===== src/rtl/ov7670_cfg_pkg.sv =====
// Shared types and constants for the OV7670 configuration sequencer.
package ov7670_cfg_pkg;

   typedef enum logic [3:0] {
      S_PWR,
      S_PWR_REL,
      S_SRST,
      S_SRST_WAIT,
      S_FETCH,
      S_DECODE,
      S_DELAY,
      S_ISSUE,
      S_RUN,
      S_USR
   } cfg_state_t;

   localparam logic [15:0] ROM_END  = 16'hFFFF;
   localparam logic [15:0] ROM_DLY  = 16'hFFF0;
   localparam logic [7:0]  SRST_REG = 8'h12;
   localparam logic [7:0]  SRST_VAL = 8'h80;

endpackage


===== src/rtl/cfg_wait_timer.sv =====
// One-shot cycle timer: start loads N, done pulses in the last of N busy cycles.
module cfg_wait_timer (
   input  logic        xclk,
   input  logic        reset,
   input  logic        start,
   input  logic [31:0] n,
   output logic        done
);

   logic [31:0] count;
   logic [31:0] target;
   logic        busy;

   // NOTE: sequential state is written with <= so every flop samples pre-edge values.
   always_ff @(posedge xclk) begin
      if (!reset) begin
         busy   <= 1'b0;
         count  <= '0;
         target <= '0;
      end else if (start) begin
         busy   <= 1'b1;
         count  <= '0;
         target <= (n == 32'd0) ? 32'd0 : n - 32'd1;
      end else if (busy) begin
         if (count == target) busy  <= 1'b0;
         else                 count <= count + 32'd1;
      end
   end

   // Combinational so the owner sees done in the final cycle and the pulse never repeats.
   assign done = busy && (count == target);

endmodule


===== src/rtl/ov7670_cfg_sequencer.sv =====
// Power-up, soft reset and ROM streaming into a single SCCB write engine, plus runtime user writes.
module ov7670_cfg_sequencer
   import ov7670_cfg_pkg::*;
#(
   parameter logic [7:0] DEV_ADDR      = 8'h42,
   parameter int         ROM_AW        = 8,
   parameter int         PWR_WAIT_CYC  = 25000,
   parameter int         SRST_WAIT_CYC = 25000,
   parameter int         DLY_CYC       = 250000,
   parameter int         MAX_RETRY     = 3
) (
   input  logic              xclk,
   input  logic              reset,
   output logic [ROM_AW-1:0] rom_addr,
   input  logic [15:0]       rom_data,
   output logic              tx_valid,
   input  logic              tx_ready,
   output logic [7:0]        tx_dev,
   output logic [7:0]        tx_reg,
   output logic [7:0]        tx_data,
   input  logic              tx_done,
   input  logic              tx_nack,
   input  logic              usr_req,
   input  logic [7:0]        usr_reg,
   input  logic [7:0]        usr_data,
   output logic              usr_ack,
   input  logic              restart_cfg,
   output logic              cam_pwdn,
   output logic              cam_rst_n,
   output logic              cfg_done,
   output logic              cfg_err
);

   localparam logic [ROM_AW-1:0] ROM_LAST  = {ROM_AW{1'b1}};
   localparam logic [7:0]        RETRY_LIM = 8'(MAX_RETRY);

   cfg_state_t  state;
   logic [7:0]  retry;
   logic        tmr_start;
   logic [31:0] tmr_n;
   logic        tmr_done;

   assign tx_dev = DEV_ADDR;

   cfg_wait_timer u_timer (
      .xclk  (xclk),
      .reset (reset),
      .start (tmr_start),
      .n     (tmr_n),
      .done  (tmr_done)
   );

   always_ff @(posedge xclk) begin
      if (!reset) begin
         state     <= S_PWR;
         rom_addr  <= '0;
         tx_valid  <= 1'b0;
         tx_reg    <= '0;
         tx_data   <= '0;
         retry     <= '0;
         usr_ack   <= 1'b0;
         cam_pwdn  <= 1'b1;
         cam_rst_n <= 1'b0;
         cfg_done  <= 1'b0;
         cfg_err   <= 1'b0;
         // The power-up hold starts counting on the first edge out of reset.
         tmr_start <= 1'b1;
         tmr_n     <= 32'(PWR_WAIT_CYC);
      end else begin
         tmr_start <= 1'b0;
         usr_ack   <= 1'b0;
         case (state)
            S_PWR: if (tmr_done) begin
               cam_pwdn  <= 1'b0;
               cam_rst_n <= 1'b1;
               tmr_start <= 1'b1;
               tmr_n     <= 32'(PWR_WAIT_CYC);
               state     <= S_PWR_REL;
            end
            S_PWR_REL: if (tmr_done) begin
               tx_reg   <= SRST_REG;
               tx_data  <= SRST_VAL;
               tx_valid <= 1'b1;
               retry    <= '0;
               state    <= S_SRST;
            end
            S_SRST_WAIT: if (tmr_done) begin
               rom_addr <= '0;
               state    <= S_FETCH;
            end
            S_FETCH: state <= S_DECODE;
            S_DECODE: begin
               if (rom_data == ROM_END) begin
                  cfg_done <= 1'b1;
                  state    <= S_RUN;
               end else if (rom_data == ROM_DLY) begin
                  tmr_start <= 1'b1;
                  tmr_n     <= 32'(DLY_CYC);
                  state     <= S_DELAY;
               end else begin
                  tx_reg   <= rom_data[15:8];
                  tx_data  <= rom_data[7:0];
                  tx_valid <= 1'b1;
                  retry    <= '0;
                  state    <= S_ISSUE;
               end
            end
            S_DELAY: if (tmr_done) begin
               rom_addr <= rom_addr + 1'b1;
               state    <= S_FETCH;
            end
            S_RUN: begin
               if (restart_cfg) begin
                  rom_addr <= '0;
                  cfg_done <= 1'b0;
                  state    <= S_FETCH;
               end else if (usr_req && !usr_ack) begin
                  // usr_req is still high in the ack cycle; the !usr_ack guard stops a double issue.
                  tx_reg   <= usr_reg;
                  tx_data  <= usr_data;
                  tx_valid <= 1'b1;
                  retry    <= '0;
                  cfg_done <= 1'b0;
                  state    <= S_USR;
               end
            end
            S_SRST, S_ISSUE, S_USR: begin
               if (tx_valid) begin
                  if (tx_ready) tx_valid <= 1'b0;
               end else if (tx_done) begin
                  if (tx_nack && retry < RETRY_LIM) begin
                     retry    <= retry + 1'b1;
                     tx_valid <= 1'b1;
                  end else begin
                     if (tx_nack) cfg_err <= 1'b1;
                     case (state)
                        S_SRST: begin
                           tmr_start <= 1'b1;
                           tmr_n     <= 32'(SRST_WAIT_CYC);
                           state     <= S_SRST_WAIT;
                        end
                        S_ISSUE: begin
                           if (rom_addr == ROM_LAST) begin
                              cfg_done <= 1'b1;
                              state    <= S_RUN;
                           end else begin
                              rom_addr <= rom_addr + 1'b1;
                              state    <= S_FETCH;
                           end
                        end
                        default: begin
                           usr_ack  <= 1'b1;
                           cfg_done <= 1'b1;
                           state    <= S_RUN;
                        end
                     endcase
                  end
               end
            end
            default: state <= S_PWR;
         endcase
      end
   end

endmodule


===== config.mk =====
export PLATFORM = asap7
export DESIGN_NAME = ov7670_cfg_sequencer
export DESIGN_NICKNAME = d
export VERILOG_FILES = /design/src/rtl/ov7670_cfg_pkg.sv /design/src/rtl/cfg_wait_timer.sv /design/src/rtl/ov7670_cfg_sequencer.sv
export SDC_FILE = /design/constraint.sdc
export NUM_CORES = 1
export LEC_CHECK = 0
export BUFFER_PORTS_ARGS = -buffer_cell BUFx2_ASAP7_75t_R
export CORE_MARGIN = 2
export CORE_UTILIZATION = 63
export CORNER = BC
export CTS_CLUSTER_DIAMETER = 5
export DETAILED_ROUTE_END_ITERATION = 10
export HOLD_SLACK_MARGIN = 5.0
export PLACE_DENSITY_LB_ADDON = 0.15
export SETUP_SLACK_MARGIN = 2.0
export SLEW_MARGIN = 20
export SYNTH_ARGS = -nofsm -noshare
export SYNTH_HDL_FRONTEND = slang
export SYNTH_SLANG_ARGS = --single-unit

===== constraint.sdc =====
# times in ps, capacitances in fF
create_clock -name xclk -period 400 [get_ports xclk]
set_input_delay 20 -clock xclk [delete_from_list [all_inputs] [get_ports xclk]]
set_output_delay 20 -clock xclk [all_outputs]
set_load 5 [all_outputs]

===== asap7_excerpts/config.mk =====
# Some lines of asap7/config.mk
# A value set with ?= is a default, which the design's own settings replace.
export DONT_USE_CELLS          = *x1p*_ASAP7* *xp*_ASAP7*
export DONT_USE_CELLS          += SDF* ICG*
export IO_PLACER_H             ?= M4
export IO_PLACER_V             ?= M5
export MIN_ROUTING_LAYER       ?= M2
export MIN_CLK_ROUTING_LAYER   ?= M4
export MAX_ROUTING_LAYER       ?= M7

===== asap7_excerpts/tech.lef =====
# Some lines of asap7/lef/asap7_tech_1x_201209.lef
LAYER M1
  TYPE ROUTING ;
  DIRECTION VERTICAL ;
  PITCH 0.036 ;
  WIDTH 0.018 ;
END M1
LAYER M2
  TYPE ROUTING ;
  DIRECTION HORIZONTAL ;
  WIDTH 0.018 ;
  PITCH 0.045 0.036 ;
END M2
LAYER M3
  TYPE ROUTING ;
  DIRECTION VERTICAL ;
  PITCH 0.036 ;
  WIDTH 0.018 ;
END M3
LAYER M4
  TYPE ROUTING ;
  DIRECTION HORIZONTAL ;
  PITCH 0.048 ;
  WIDTH 0.024 ;
END M4
LAYER M5
  TYPE ROUTING ;
  DIRECTION VERTICAL ;
  PITCH 0.048 ;
  WIDTH 0.024 ;
END M5
LAYER M6
  TYPE ROUTING ;
  DIRECTION HORIZONTAL ;
  PITCH 0.064 ;
  WIDTH 0.032 ;
END M6
LAYER M7
  TYPE ROUTING ;
  DIRECTION VERTICAL ;
  PITCH 0.064 ;
  WIDTH 0.032 ;
  TYPE ROUTING ;
  DIRECTION VERTICAL ;
END M7
# Some lines of asap7/lef/asap7sc7p5t_28_R_1x_220121a.lef
SITE asap7sc7p5t
  CLASS CORE ;
  SIZE 0.054 BY 0.270 ;
END asap7sc7p5t

===== asap7_excerpts/setRC.tcl =====
# Some lines of asap7/setRC.tcl
# Resistance in kohm and capacitance in fF, per um of wire. Final timing uses extracted values instead.
set_layer_rc -layer M2 -resistance 4.62311E-02 -capacitance 1.84542E-01
set_layer_rc -layer M3 -resistance 3.63251E-02 -capacitance 1.53955E-01
set_layer_rc -layer M4 -resistance 2.03083E-02 -capacitance 1.89434E-01
set_layer_rc -layer M5 -resistance 1.93005E-02 -capacitance 1.71593E-01
set_layer_rc -layer M6 -resistance 1.18619E-02 -capacitance 1.76146E-01
set_layer_rc -layer M7 -resistance 1.25311E-02 -capacitance 1.47030E-01
set_wire_rc -signal -resistance 3.23151E-02 -capacitance 1.73323E-01
set_wire_rc -clock -resistance 5.13971E-02 -capacitance 1.44549E-01

===== asap7_excerpts/cells.lib =====
/* An excerpt, not the whole library; the values are those that the flow read. It holds, for a
   selection of cell families, the type with the most total area after synthesis of the first run.
   It also covers part of the worst setup path after layout of the first run. Some of that path's
   arcs have their delay table, with only the index points near the path's slews and loads. Of an
   arc's conditions, only those that set its delay on the path are kept. All files have the units
   and conditions of the first. Other cells, attributes and tables are omitted. */
/* asap7/lib/NLDM/asap7sc7p5t_AO_RVT_FF_nldm_211120.lib.gz */
library (asap7sc7p5t_AO_RVT_FF_nldm_211120) {
  delay_model : table_lookup;
  capacitive_load_unit (1,ff);
  leakage_power_unit : "1pW";
  time_unit : "1ps";
  voltage_unit : "1V";
  nom_temperature : 0;
  nom_voltage : 0.77;
  operating_conditions (PVT_0P77V_0C) {
    process : 1;
    temperature : 0;
    voltage : 0.77;
  }
  lu_table_template (delay_template_7x7_x1) {
    variable_1 : input_net_transition;
    variable_2 : total_output_net_capacitance;
  }
  cell (AO211x2_ASAP7_75t_R) {
    area : 0.23328;
    pin (Y) {
      direction : output;
      function : "(A1 * A2) + (B) + (C)";
      timing () {
        related_pin : "B";
        timing_sense : positive_unate;
        timing_type : combinational;
        when : "(A1 * !A2 * !C)";
        cell_fall (delay_template_7x7_x1) {
          index_1 ("20, 40, 80");
          index_2 ("1.44, 2.88");
          values ( \
            "20.2656, 22.7499", \
            "23.4845, 26.068", \
            "27.9605, 30.6583" \
          );
        }
      }
    }
    pin (A1) {
      direction : input;
      capacitance : 0.99904;
      rise_capacitance : 0.983469;
      fall_capacitance : 0.99904;
    }
    pin (A2) {
      direction : input;
      capacitance : 0.946684;
      rise_capacitance : 0.937693;
      fall_capacitance : 0.946684;
    }
    pin (B) {
      direction : input;
      capacitance : 0.903784;
      rise_capacitance : 0.888468;
      fall_capacitance : 0.903784;
    }
    pin (C) {
      direction : input;
      capacitance : 0.944065;
      rise_capacitance : 0.944065;
      fall_capacitance : 0.942056;
    }
  }
  cell (AO21x1_ASAP7_75t_R) {
    area : 0.08748;
    leakage_power () {
      value : 82.0151;
    }
    pin (Y) {
      direction : output;
      function : "(A1 * A2) + (B)";
    }
    pin (A1) {
      direction : input;
      capacitance : 0.620008;
      rise_capacitance : 0.620008;
      fall_capacitance : 0.611597;
    }
    pin (A2) {
      direction : input;
      capacitance : 0.634173;
      rise_capacitance : 0.634173;
      fall_capacitance : 0.634001;
    }
    pin (B) {
      direction : input;
      capacitance : 0.634463;
      rise_capacitance : 0.626818;
      fall_capacitance : 0.634463;
    }
  }
}
/* asap7/lib/NLDM/asap7sc7p5t_INVBUF_RVT_FF_nldm_220122.lib.gz */
library (asap7sc7p5t_INVBUF_RVT_FF_nldm_211120) {
  lu_table_template (delay_template_7x7_x1) {
    variable_1 : input_net_transition;
    variable_2 : total_output_net_capacitance;
  }
  cell (BUFx2_ASAP7_75t_R) {
    area : 0.0729;
    leakage_power () {
      value : 86.9786;
    }
    pin (Y) {
      direction : output;
      function : "A";
    }
    pin (A) {
      direction : input;
      capacitance : 0.577042;
      rise_capacitance : 0.577042;
      fall_capacitance : 0.576706;
    }
  }
  cell (BUFx3_ASAP7_75t_R) {
    area : 0.08748;
    pin (Y) {
      direction : output;
      function : "A";
      timing () {
        related_pin : "A";
        timing_sense : positive_unate;
        timing_type : combinational;
        cell_fall (delay_template_7x7_x1) {
          index_1 ("10, 20, 40, 80");
          index_2 ("5.76, 11.52, 23.04, 46.08");
          values ( \
            "18.1104, 22.91, 31.9999, 49.9048", \
            "21.196, 26.0084, 35.091, 52.977", \
            "26.0286, 30.9357, 40.0614, 57.9568", \
            "32.795, 37.8172, 47.0131, 64.9496" \
          );
        }
      }
    }
    pin (A) {
      direction : input;
      capacitance : 0.693513;
      rise_capacitance : 0.693366;
      fall_capacitance : 0.693513;
    }
  }
}
/* asap7/lib/NLDM/asap7sc7p5t_OA_RVT_FF_nldm_211120.lib.gz */
library (asap7sc7p5t_OA_RVT_FF_nldm_211120) {
  lu_table_template (delay_template_7x7_x1) {
    variable_1 : input_net_transition;
    variable_2 : total_output_net_capacitance;
  }
  cell (OA211x2_ASAP7_75t_R) {
    area : 0.11664;
    leakage_power () {
      value : 109.87;
    }
    pin (Y) {
      direction : output;
      function : "(A1 * B * C) + (A2 * B * C)";
      timing () {
        related_pin : "A1";
        timing_sense : positive_unate;
        timing_type : combinational;
        cell_rise (delay_template_7x7_x1) {
          index_1 ("80, 160");
          index_2 ("1.44, 2.88");
          values ( \
            "33.9644, 36.8678", \
            "41.4382, 44.5349" \
          );
        }
      }
    }
    pin (A1) {
      direction : input;
      capacitance : 0.541166;
      rise_capacitance : 0.536639;
      fall_capacitance : 0.541166;
    }
    pin (A2) {
      direction : input;
      capacitance : 0.570419;
      rise_capacitance : 0.570067;
      fall_capacitance : 0.570419;
    }
    pin (B) {
      direction : input;
      capacitance : 0.437017;
      rise_capacitance : 0.437017;
      fall_capacitance : 0.430291;
    }
    pin (C) {
      direction : input;
      capacitance : 0.447261;
      rise_capacitance : 0.447261;
      fall_capacitance : 0.439142;
    }
  }
}
/* asap7/lib/NLDM/asap7sc7p5t_SIMPLE_RVT_FF_nldm_211120.lib.gz */
library (asap7sc7p5t_SIMPLE_RVT_FF_nldm_250407) {
  lu_table_template (delay_template_7x7) {
    variable_1 : input_net_transition;
    variable_2 : total_output_net_capacitance;
  }
  cell (AND3x1_ASAP7_75t_R) {
    area : 0.08748;
    cell_leakage_power : 64.4823;
    leakage_power () {
      value : 64.4823;
    }
    pin (Y) {
      direction : output;
      function : "(A * B * C)";
    }
    pin (A) {
      direction : input;
      capacitance : 0.653322;
      rise_capacitance : 0.652422;
      fall_capacitance : 0.653322;
    }
    pin (B) {
      direction : input;
      capacitance : 0.612447;
      rise_capacitance : 0.612447;
      fall_capacitance : 0.601276;
    }
    pin (C) {
      direction : input;
      capacitance : 0.645417;
      rise_capacitance : 0.645417;
      fall_capacitance : 0.633478;
    }
  }
  cell (NAND2x1_ASAP7_75t_R) {
    area : 0.08748;
    pin (Y) {
      direction : output;
      function : "(!A) + (!B)";
      timing () {
        related_pin : "B";
        timing_sense : negative_unate;
        timing_type : combinational;
        cell_rise (delay_template_7x7) {
          index_1 ("40, 80");
          index_2 ("5.76, 11.52, 23.04, 46.08");
          values ( \
            "31.8865, 47.2529, 77.6117, 138.115", \
            "42.7136, 61.0688, 91.7357, 152.261" \
          );
        }
      }
    }
    pin (A) {
      direction : input;
      capacitance : 1.07898;
      rise_capacitance : 1.07898;
      fall_capacitance : 1.04531;
    }
    pin (B) {
      direction : input;
      capacitance : 1.08055;
      rise_capacitance : 1.07894;
      fall_capacitance : 1.08055;
    }
  }
  cell (OR4x1_ASAP7_75t_R) {
    area : 0.10206;
    pin (Y) {
      direction : output;
      function : "(A) + (B) + (C) + (D)";
      timing () {
        related_pin : "B";
        timing_sense : positive_unate;
        timing_type : combinational;
        cell_fall (delay_template_7x7) {
          index_1 ("20, 40");
          index_2 ("2.88, 5.76, 11.52");
          values ( \
            "34.3977, 42.3257, 56.4516", \
            "38.4304, 46.4657, 60.6175" \
          );
        }
      }
    }
    pin (A) {
      direction : input;
      capacitance : 0.65693;
      rise_capacitance : 0.65693;
      fall_capacitance : 0.65538;
    }
    pin (B) {
      direction : input;
      capacitance : 0.613645;
      rise_capacitance : 0.602144;
      fall_capacitance : 0.613645;
    }
    pin (C) {
      direction : input;
      capacitance : 0.612334;
      rise_capacitance : 0.599666;
      fall_capacitance : 0.612334;
    }
    pin (D) {
      direction : input;
      capacitance : 0.630443;
      rise_capacitance : 0.61667;
      fall_capacitance : 0.630443;
    }
  }
}
/* asap7/lib/NLDM/asap7sc7p5t_SEQ_RVT_FF_nldm_220123.lib */
library (asap7sc7p5t_SEQ_RVT_FF_nldm_220123) {
  lu_table_template (delay_template_7x7) {
    variable_1 : input_net_transition;
    variable_2 : total_output_net_capacitance;
  }
  cell (DFFHQNx1_ASAP7_75t_R) {
    area : 0.2916;
    leakage_power () {
      value : 150.698;
    }
    pin (QN) {
      direction : output;
      function : "IQN";
      timing () {
        related_pin : "CLK";
        timing_sense : non_unate;
        timing_type : rising_edge;
        cell_fall (delay_template_7x7) {
          index_1 ("20, 40");
          index_2 ("2.88, 5.76");
          values ( \
            "45.8049, 54.6668", \
            "49.7248, 58.5865" \
          );
        }
      }
    }
    pin (CLK) {
      direction : input;
      capacitance : 0.52201;
      rise_capacitance : 0.517449;
      fall_capacitance : 0.52201;
    }
    pin (D) {
      direction : input;
      capacitance : 0.62135;
      rise_capacitance : 0.62135;
      fall_capacitance : 0.619256;
    }
    ff (IQN,IQNN) {
      clocked_on : "CLK";
      next_state : "!D";
    }
  }
}

Use of the excerpt's cells after synthesis of the first run
{"cell_type": "DFFHQNx1", "n": 86, "area_um2": 25.078}
{"cell_type": "OA211x2", "n": 42, "area_um2": 4.899}
{"cell_type": "AO21x1", "n": 40, "area_um2": 3.499}
{"cell_type": "AND3x1", "n": 38, "area_um2": 3.324}
{"cell_type": "BUFx2", "n": 39, "area_um2": 2.843}
{"cell_type": "NAND2x1", "n": 26, "area_um2": 2.274}
{"cell_type": "AO211x2", "n": 8, "area_um2": 1.866}
{"cell_type": "OR4x1", "n": 13, "area_um2": 1.327}
{"cell_type": "BUFx3", "n": 2, "area_um2": 0.175}
{"cell_type": "types not in the excerpt (31)", "n": 287, "area_um2": 28.023}
{"cell_type": "total", "n": 581, "area_um2": 73.308}

Cell delays on the worst setup path of the routed design of the first run
With extracted wires. A load is pins plus wire; the timer also models wire resistance, so a delay can differ from the table's value at that load.
{"block": "layout_launch", "kind": "flip-flop to flip-flop", "launch_clk_at_ps": 48.9}
{"cell_type": "DFFHQNx1", "arc": "CLK to QN", "edge_in_out": "rise to fall", "wire_delay_in_ps": 0.0, "input_slew_ps": 20.9, "fanout": 6, "load_fF": 5.27, "cell_delay_ps": 53.2}
{"cell_type": "BUFx3", "arc": "A to Y", "edge_in_out": "fall to fall", "wire_delay_in_ps": 0.3, "input_slew_ps": 37.4, "fanout": 21, "load_fF": 14.58, "cell_delay_ps": 31.3}
{"cell_type": "OR4x1", "arc": "B to Y", "edge_in_out": "fall to fall", "wire_delay_in_ps": 0.9, "input_slew_ps": 30.4, "fanout": 6, "load_fF": 7.11, "cell_delay_ps": 47.1}
{"cell_type": "AO211x2", "arc": "B to Y", "edge_in_out": "fall to fall", "wire_delay_in_ps": 1.0, "input_slew_ps": 44.0, "fanout": 2, "load_fF": 1.54, "cell_delay_ps": 24.0}
{"cell_type": "AND5x1", "arc": "C to Y", "edge_in_out": "fall to fall", "wire_delay_in_ps": 0.2, "input_slew_ps": 8.8, "fanout": 17, "load_fF": 14.15, "cell_delay_ps": 46.8}
{"cell_type": "NAND2x1", "arc": "B to Y", "edge_in_out": "fall to rise", "wire_delay_in_ps": 1.6, "input_slew_ps": 77.6, "fanout": 17, "load_fF": 12.82, "cell_delay_ps": 63.0}
{"cell_type": "OA211x2", "arc": "A1 to Y", "edge_in_out": "rise to rise", "wire_delay_in_ps": 1.7, "input_slew_ps": 90.9, "fanout": 1, "load_fF": 0.90, "cell_delay_ps": 33.9}
{"block": "layout_path_end", "t_arrival_ps": 353.9, "required_time_ps": 441.2, "slack_ps": 87.2}

==> impl_metrics.ini, run 1 <==
[outcome]
status = complete, no violations

[clocking]
clockRootBuffer = BUFx4
cts_buffer_depth = 2
path_clk_slew_ps = 21
numCtsBuffers = 9
htreeDepth = 3
tritoncts = built
cts.repair.resized = 0
postCtsSetupRepairBufs = 0
clk_latency_ps = 50
cts_num_sinks = 86
ctsHoldBuffers = 26

[worst_setup_path]
crit_type = reg2reg
crit_slowest_cell = NAND2x1
worst-path-buf-inv = 1
critPathMaxFanout = 21
critPathCaptureType = flip-flop
startpoint_type = flip-flop
required_ps = 441
max_stage_delay_ps = 63
critPathTopFamily = simple AND/OR/NAND/NOR gates
arrival_ps = 354
crit_chain = BUFx3, OR4x1, AO211x2, AND5x1, NAND2x1, OA211x2

[synth]
yosysUniqueCellTypes = 40
syn_area_um2 = 73.3
synthCells = 581
yosys_warnings = 1
synth_seq_cells = 86
async_reset_ff_share_pct = 0
synthFlopType = DFFHQNx1
synth_area_per_cell_um2 = 0.126
yosysSeqAreaShare_pct = 34.2

[timing]
setup_ws_ps = 87.2
rsz0062_at_grt = false
setup_viol = 0
fmax_mhz = 3200
drv_slew = 0
fin_setup_tns_ps = 0
finalHoldViolations = 0
period_needed_ps = 313
fin_crit_sh_pct = 78.2
fin_worst_skew_ps = 3.81
worstMarginPinSlew_ps = 148
relSlewSlack_pct = 53.7

[die]
core_area_um2 = 113
pin_count = 77
die-area_um2 = 219
rows = 39
die_h_um = 14.8
die_w_um = 14.8
initial_core_util_pct = 65.1

[pwr]
leakage_nw = 50.8
seq_power_share_pct = 36.0
p_int_w = 0.000680
power_density_mw_per_mm2 = 13300
p_clk_share_pct = 20.2
vdd_drop_max_v = 0.00492
pwr-share-comb_pct = 43.8
swShare_pct = 37.7
p_sw_w = 0.000411

[placed_design]
dp_hpwl_um = 1160
port_buffers = 68
pre_cts_ws_ps = 91.4
gp_congestion = 0.555

[routing]
postRouteAntennaNets = 0
via_count = 5795
drt_wl_total_um = 1570
drc = 0
vias_per_cell = 7.83
drt-wirelength-per-cell_um = 2.11
drt_iter0_markers = 107
dr.pass1.iters = 4

[hold_path]
hp-class = in2reg

[grt]
grt_max_degree = 57
grt_pass1_wl_um = 2480
grtUsageTotal_pct = 8.63
overflow = 0
first_global_vias = 5333

[final_layout]
largest_reg_flops = 32
fillCellCount = 585
drive_gt1_share_pct = 34.0
regMostFlops = u_timer.count
fin_nets = 696
final_util_pct = 72.8
n_antenna_cell = 0
syn_to_final_growth_pct = 11.8

[run]
cap_violations = 0
metrics by stage:
step           total power [W]  cell area (um2)  hold slack, ps  std cells
6_report               0.00109             82.0            8.42        740
2_1_floorplan         0.000816             73.6            30.0        587
3_3_place_gp          0.000863             77.9            35.0        694
3_5_place_dp          0.000868             77.9            35.3        694
4_1_cts                0.00109             81.7            5.02        736
5_1_grt                0.00112             82.0            5.18        740
layer usage:
layer | track usage (%) | vias up | wire length, um
M1 | - | 2275 | -
M2 | 17.0 | 3063 | 512
M3 | 18.4 | 381 | 829
M4 | 3.33 | 76 | 151
M5 | 3.16 | 0 | 71
M6 | 0 | 0 | 0
M7 | 0 | - | 0
synth_stat cells (15+ instances only):
cell type   n  area share [%]
OR3x1      28             3.3
AO32x1     23             3.7
OA211x2    42             6.7
AND4x1     29             4.0
NOR2x1     20             2.4
AND3x1     38             4.5
NAND2x1    26             3.1
AND2x2     15             1.8
AO21x1     40             4.8
OAI21x1    20             3.2
BUFx2      39             3.9
DFFHQNx1   86              34
INVx1      65             3.9
worst min-delay path: cells and delay by family:
family                 cells  cell delay, ps
AND/OR/NAND/NOR            1              11
buffers and inverters      2              23
AO/OA/AOI/OAI              1              16
cells in the final DEF (no fill, tap or decap), types with 13 or more instances in the layout:
cell      Yosys  final
OA211x2      42     42
OAI21x1      20     20
OR4x1        13     13
NAND2x1      26     26
AO32x1       23     23
DFFHQNx1     86     86
BUFx2        39     98
AO21x1       40     40
INVx1        65     65
AND4x1       29     29
NOR2x1       20     20
AND2x2       15     15
OR2x2        13     13
OR3x1        28     28
AND3x1       38     38
kinds of logic (layout without fill, tap and decap cells):
logic type | Yosys count | after routing | share of synthesized area, %
and+or+nand+nor | 204 | 204 | 26.6
AOI/OAI and AO/OA | 174 | 174 | 29.1
buffers and inverters | 107 | 182 | 8.19
DFF | 86 | 86 | 34.2
xor gates and xnor gates | 8 | 8 | 1.75
other | 2 | 8 | 0.119
final timing paths:
check / from / end / slack (ps) / cells past startpoint
hold / removal: tx_nack / cfg_err / 8 / 4
setup / recovery: state[0] / tx_data[0] / 87 / 6
hold reg to reg: cam_pwdn / cam_pwdn / 36 / 1
setup reg to reg: state[0] / tx_data[0] / 87 / 6
final cells by class:
type	count	area, um2	area share, %
clock inverter	6	0.510	0.623
tie	8	0.350	0.427
timing repair buffer	101	7.41	9.04
clock buffer	10	1.36	1.65
tap	78	2.27	2.78
sequential	86	25.1	30.6
inverter	65	2.84	3.47
multi-input combinational	386	42.1	51.4
power groups by stage:
stage	Sequential (W)	Combinational (W)	Clock, W
after floorplan	0.000400	0.000416	0
after global placement	0.000405	0.000458	0
after detailed placement	0.000406	0.000462	0
after CTS	0.000392	0.000474	0.000222
after global routing	0.000393	0.000497	0.000233
final	0.000392	0.000478	0.000220
No activity file was read; power rests on OpenSTA's default activity.
==> run 2: changes to the inputs <==
--- a/config.mk
+++ b/config.mk
@@ -5,9 +5,10 @@
 export SDC_FILE = /design/constraint.sdc
 export NUM_CORES = 1
 export LEC_CHECK = 0
+export ABC_AREA = 1
 export BUFFER_PORTS_ARGS = -buffer_cell BUFx2_ASAP7_75t_R
 export CORE_MARGIN = 2
-export CORE_UTILIZATION = 63
+export CORE_UTILIZATION = 54
 export CORNER = BC
 export CTS_CLUSTER_DIAMETER = 5
 export DETAILED_ROUTE_END_ITERATION = 10
==> constraint.sdc (replaced) <==
# times in ps, capacitances in fF
create_clock -name xclk -period 270 [get_ports xclk]
set_input_delay 13.5 -clock xclk [delete_from_list [all_inputs] [get_ports xclk]]
set_output_delay 13.5 -clock xclk [all_outputs]
set_load 5 [all_outputs]
==> run 2 against run 1 <==
Effect of this change: global-route usage fell by 0.75 points; maximum frequency is 22% higher; clock skew shrank 0.12 ps; sequential power is 31% higher; die area is 31% higher; critical path type unchanged; highest routed layer unchanged.
==> impl_metrics.ini, run 2 <==
[outcome]
status = complete, no violations

[worst_setup_path]
arrival_ps = 294
crit_type = reg2reg
critPathCaptureType = flip-flop
critPathMaxFanout = 17
required_ps = 307
startpoint_type = flip-flop

[grt]
grt_max_degree = 21
grtUsageTotal_pct = 7.88
first_global_vias = 6123
grt_pass1_wl_um = 2970
overflow = 0

[synth]
synthFlopType = DFFHQNx1
yosys_warnings = 1
synth.top_cell.area_share_pct = 27.8
async_reset_ff_share_pct = 0
synth_seq_cells = 86
synth.largest_area_cell = DFFHQNx1
yosysUniqueCellTypes = 42
yosysMostFrequentCell = INVx1
syn_area_um2 = 90.3
ys_top_cells_by_area = DFFHQNx1 28%, NAND2x1 8.6%, NAND3x1 7.8%
ys_top_cells_by_count = 95 x INVx1, 89 x NAND2x1, 86 x DFFHQNx1
synth_area_per_cell_um2 = 0.123
synthCells = 737
yosysSeqAreaShare_pct = 27.8

[timing]
fin_worst_skew_ps = 3.70
fin_setup_tns_ps = 0
finalHoldViolations = 0
rsz0062_at_grt = false
worstMarginPinSlew_ps = 91.9
relSlewSlack_pct = 71.3
drv_slew = 0
setup_viol = 0
fmax_mhz = 3890
fin_crit_sh_pct = 95.2
period_needed_ps = 257

[final_layout]
fin_nets = 883
stdcell_count = 942
finalInstanceArea_um2 = 101
final_cell_mix = 106 x BUFx2, 94 x INVx1, 89 x NAND2x1, 86 x DFFHQNx1, 73 x NOR2x1
largest_reg_flops = 32
fillCellCount = 850
regMostFlops = u_timer.count
drive_gt1_share_pct = 28.5
mostFrequentLayoutCell = BUFx2
syn_to_final_growth_pct = 11.5
n_antenna_cell = 0

[routing]
wl_m3_um = 920
routedLengthm2_um = 680
via_count = 6374
drc = 0
top_layer_used = M5
drt_iter0_markers = 109
vias_per_cell = 6.77
m4_length_um = 196
drt_wl_total_um = 1840
postRouteAntennaNets = 0
dr.pass1.iters = 6
drt-wirelength-per-cell_um = 1.95

[placed_design]
port_buffers = 68
gp_congestion = 0.564
dp.cells = 890
dp_hpwl_um = 1440
post_dp_cell_area_um2 = 96.4

[clocking]
path_clk_slew_ps = 21
htreeDepth = 3
postCtsSetupRepairBufs = 0
cts_num_sinks = 86
tritoncts = built
cts_buffer_depth = 2
numCtsBuffers = 9
clk_latency_ps = 49
clockRootBuffer = BUFx4

[pwr]
power_density_mw_per_mm2 = 11500
finalPower_w = 0.00116
vdd_drop_max_v = 0.00548
leakage_nw = 63.4

[die]
core_area_um2 = 163
rows = 47
die_h_um = 16.9
pin_count = 77
die_w_um = 16.9
die-area_um2 = 287
initial_core_util_pct = 55.4

[run]
cap_violations = 0

[hold_path]
hp-class = in2reg
==> run 2: cell count changes after synthesis, moves of 19 or more <==
cell / delta
OAI21x1: +31
OR3x1: -27
NAND2x1: +63
NOR2x1: +53
INVx1: +30
AND4x1: -21
OA211x2: -39
NAND3x1: +38
NOR3x1: +20
AOI21x1: +45
AO21x1: -19
==> run 2: critical path: stages, from the launching register on <==
cell and delay, ps:
DFFHQNx1 50, INVx2 16, NOR2x2 23, NAND2x2 27
INVx3 14, NAND2x1 20, AND3x1 33, BUFx3 33
NAND3x1 12, AOI21x1 10
==> run 2: path summary, 6_finish.rpt <==
kind | slack, ps | depth (start not counted) | to | from
min | 8 | 4 | usr_ack | tx_done
max | 13 | 9 | tx_reg[3] | state[1]
max reg2reg | 13 | 9 | tx_reg[3] | state[1]
min reg2reg | 40 | 1 | retry[5] | retry[5]
==> run 2: kinds of logic after synthesis <==
logic type | synth area share, %
buffers and inverters | 10.4
DFF | 27.8
xor gates and xnor gates | 3.31
and+or+nand+nor | 37.7
AOI/OAI and AO/OA | 20.7
other | 0.0969
==> run 2: layout make-up <==
class                   count  area (um2)  area share, %
clock inverters             3       0.219          0.217
inverters                 107        4.93           4.89
tie cells                   8       0.350          0.348
flip-flops and latches     86        25.1           24.9
repair buffers            133        10.3           10.2
clock buffers              12        1.34           1.33
well taps                  94        2.74           2.72
multi-input cells         499        55.8           55.4
==> run 2: report_power, final <==
| part | switching (W) | leakage, nW | total, W | internal [W] |
|---|---|---|---|---|
| clock | 0.000171 | 1.19 | 0.000295 | 0.000124 |
| sequential | 0.0000146 | 14.0 | 0.000515 | 0.000500 |
| combinational | 0.000242 | 48.2 | 0.000352 | 0.000110 |
| total | 0.000427 | 63.4 | 0.00116 | 0.000734 |
==> run 2: layer usage <==
layer  up-vias  track usage, %
M1        2590               -
M2        3419            16.3
M3         321            16.5
M4          44            3.77
M5           0            1.54
M6           0               0
M7           -               0
==> run 2: stage by stage <==
step	hold slack, ps	worst slack, ps	utilization [%]
floorplan	18.7	40.5	-
global placement	34.4	16.9	59.1
detailed placement	34.6	15.8	59.1
CTS	5.40	16.0	61.7
global route	5.78	3.05	61.7
finish	8.48	12.9	61.7
==> run 2: repair_timing <==
action	4_1_cts	5_1_grt
resized for setup	0	0
endpoints found under the hold margin	26	0
hold buffers	37	0
==> run 3: changes to the inputs <==
--- a/config.mk
+++ b/config.mk
@@ -5,10 +5,10 @@
 export SDC_FILE = /design/constraint.sdc
 export NUM_CORES = 1
 export LEC_CHECK = 0
-export ABC_AREA = 1
+export ABC_AREA = 0
 export BUFFER_PORTS_ARGS = -buffer_cell BUFx2_ASAP7_75t_R
 export CORE_MARGIN = 2
-export CORE_UTILIZATION = 54
+export CORE_UTILIZATION = 53
 export CORNER = BC
 export CTS_CLUSTER_DIAMETER = 5
 export DETAILED_ROUTE_END_ITERATION = 10
==> run 3 against run 2 <==
Effect of this change: power is 42% higher; setup slack better by 8.3 ps; via count is 7.1% lower; worst hold slack worse by 1.3 ps; non-clock buffer count is 6 lower; largest power group is now combinational logic; highest routed layer unchanged.
==> impl_metrics.ini, run 3 (synthesized netlist as in run 1, its figures left out) <==
[worst_setup_path]
crit_slowest_cell = DFFHQNx1
reg2reg_slack_ps = 21
cp_common_cell = OR5x1
rr_startpoint = u_timer.count[0]
critPathTopFamily = simple AND/OR/NAND/NOR gates
crit_type = reg2reg
max_stage_delay_ps = 52
required_ps = 311
r2r_cells = 6
arrival_ps = 290
startpoint_type = flip-flop
reg2reg_to = u_timer.count[31]
critPathMaxFanout = 6
critPathCaptureType = flip-flop
crit_chain = OR3x2, OR5x1, OR4x1, OR5x1, OAI21x1, AND3x2
worst-path-buf-inv = 0

[grt]
grt_use_m4_pct = 3.23
grt_use_m3_pct = 16.9
overflow = 0
use_m2_pct = 15.7
busiest_layer = M3
grtUsageTotal_pct = 7.90
grt_max_degree = 35
grt_pass1_wl_um = 2620
first_global_vias = 5639

[timing]
setup_viol = 0
worstMarginPinSlew_ps = 95.4
setup_ws_ps = 21.2
period_needed_ps = 249
relSlewSlack_pct = 70.2
rsz0062_at_grt = false
drv_slew = 0
fin_worst_skew_ps = 3.16
finalHoldViolations = 0
fin_crit_sh_pct = 92.2
fmax_mhz = 4020
fin_setup_tns_ps = 0

[outcome]
status = complete, no violations

[routing]
postRouteAntennaNets = 0
via_count = 5921
drt-wirelength-per-cell_um = 2.08
dr.pass1.iters = 4
drt_wl_total_um = 1600
drt_iter0_markers = 265
drc = 0
vias_per_cell = 7.67

[clocking]
path_clk_slew_ps = 20
numCtsBuffers = 9
cts_num_sinks = 86
tritoncts = built
htreeDepth = 3
clockRootBuffer = BUFx4
clk_latency_ps = 49
cts_buffer_depth = 2

[final_layout]
regMostFlops = u_timer.count
largest_reg_flops = 32
syn_to_final_growth_pct = 15.1
fillCellCount = 693
drive_gt1_share_pct = 36.6
n_antenna_cell = 0
final_cell_mix = 103 x BUFx2, 86 x DFFHQNx1, 65 x INVx1, 42 x OA211x2, 40 x AO21x1
mostFrequentLayoutCell = BUFx2
stdcell_count = 772
fin_nets = 722

[hold_path]
hold_end = cam_pwdn
hp-class = in2reg
min_delay_path_depth = 3
hold_start = reset

[die]
pin_count = 77
die-area_um2 = 248
initial_core_util_pct = 55.4
die_w_um = 15.8
core_area_um2 = 132
die_h_um = 15.8
rows = 42

[pwr]
vdd_drop_max_v = 0.00711
power_density_mw_per_mm2 = 19500
leakage_nw = 53.8

[placed_design]
gp_congestion = 0.546
dp_hpwl_um = 1190
pre_cts_ws_ps = 8.94
dp.cells = 721
port_buffers = 68

[run]
cap_violations = 0
==> run 3: changes by cell type in the layout (fill, tap and decap cells not counted), moves of 29 or more <==
cell,change
NAND2x1,-64
NAND3x1,-38
NOR2x1,-53
AOI21x1,-45
OAI21x1,-31
INVx1,-29
OA211x2,+39
==> run 3: repair_timing <==
item                                    in CTS  in global routing
hold buffers                                34                  1
setup buffers                                0                  0
resized for setup                            0                  1
endpoints found under the hold margin       18                  1
endpoints found under the setup margin       0                  6
==> run 3: routing by layer <==
| metal | wire length (um) | vias up |
|---|---|---|
| M1 | - | 2327 |
| M2 | 553 | 3168 |
| M3 | 832 | 350 |
| M4 | 142 | 76 |
| M5 | 74 | 0 |
| M6 | 0 | 0 |
| M7 | 0 | - |
==> run 3: how the worst max path moves through the flow <==
| stage | from | endpoint | cells after the start |
|---|---|---|---|
| after floorplan | u_timer.count[0] | u_timer.count[31] | 7 |
| after global placement | state[0] | tx_reg[0] | 6 |
| after detailed placement | state[0] | tx_reg[0] | 6 |
| after CTS | state[0] | tx_reg[0] | 6 |
| after global routing | u_timer.target[14] | tx_data[5] | 7 |
| final | u_timer.count[0] | u_timer.count[31] | 6 |
==> run 3: tightest hold or removal path: stages <==
cell     delay, ps
BUFx2           10
BUFx2           34
OAI21x1         10
==> run 3: layout make-up <==
cell class / count / area, um2 / area share (%)
Clock buffer: 12 / 1.50 / 1.78
Clock inverter: 4 / 0.321 / 0.380
Inverter: 65 / 2.84 / 3.37
Multi-Input combinational cell: 386 / 42.2 / 50.0
Sequential cell: 86 / 25.1 / 29.7
Tap cell: 84 / 2.45 / 2.90
Tie cell: 8 / 0.350 / 0.415
Timing Repair Buffer: 127 / 9.67 / 11.5
==> run 3: per-stage QoR <==
step           power, W  hold slack [ps]  util (%)  instance area (um2)
2_1_floorplan   0.00121             23.5         -                 73.6
3_3_place_gp    0.00131             34.6      60.5                 80.0
3_5_place_dp    0.00132             35.4      60.5                 80.0
4_1_cts         0.00165             5.24      63.7                 84.3
5_1_grt         0.00170             5.85      63.8                 84.4
6_report        0.00165             7.17      63.8                 84.4
==> run 3: where the power goes <==
part | total, W | internal, W | switching, W
Combinational | 0.000744 | 0.000341 | 0.000403
Sequential | 0.000584 | 0.000552 | 0.0000324
Clock | 0.000322 | 0.000147 | 0.000175
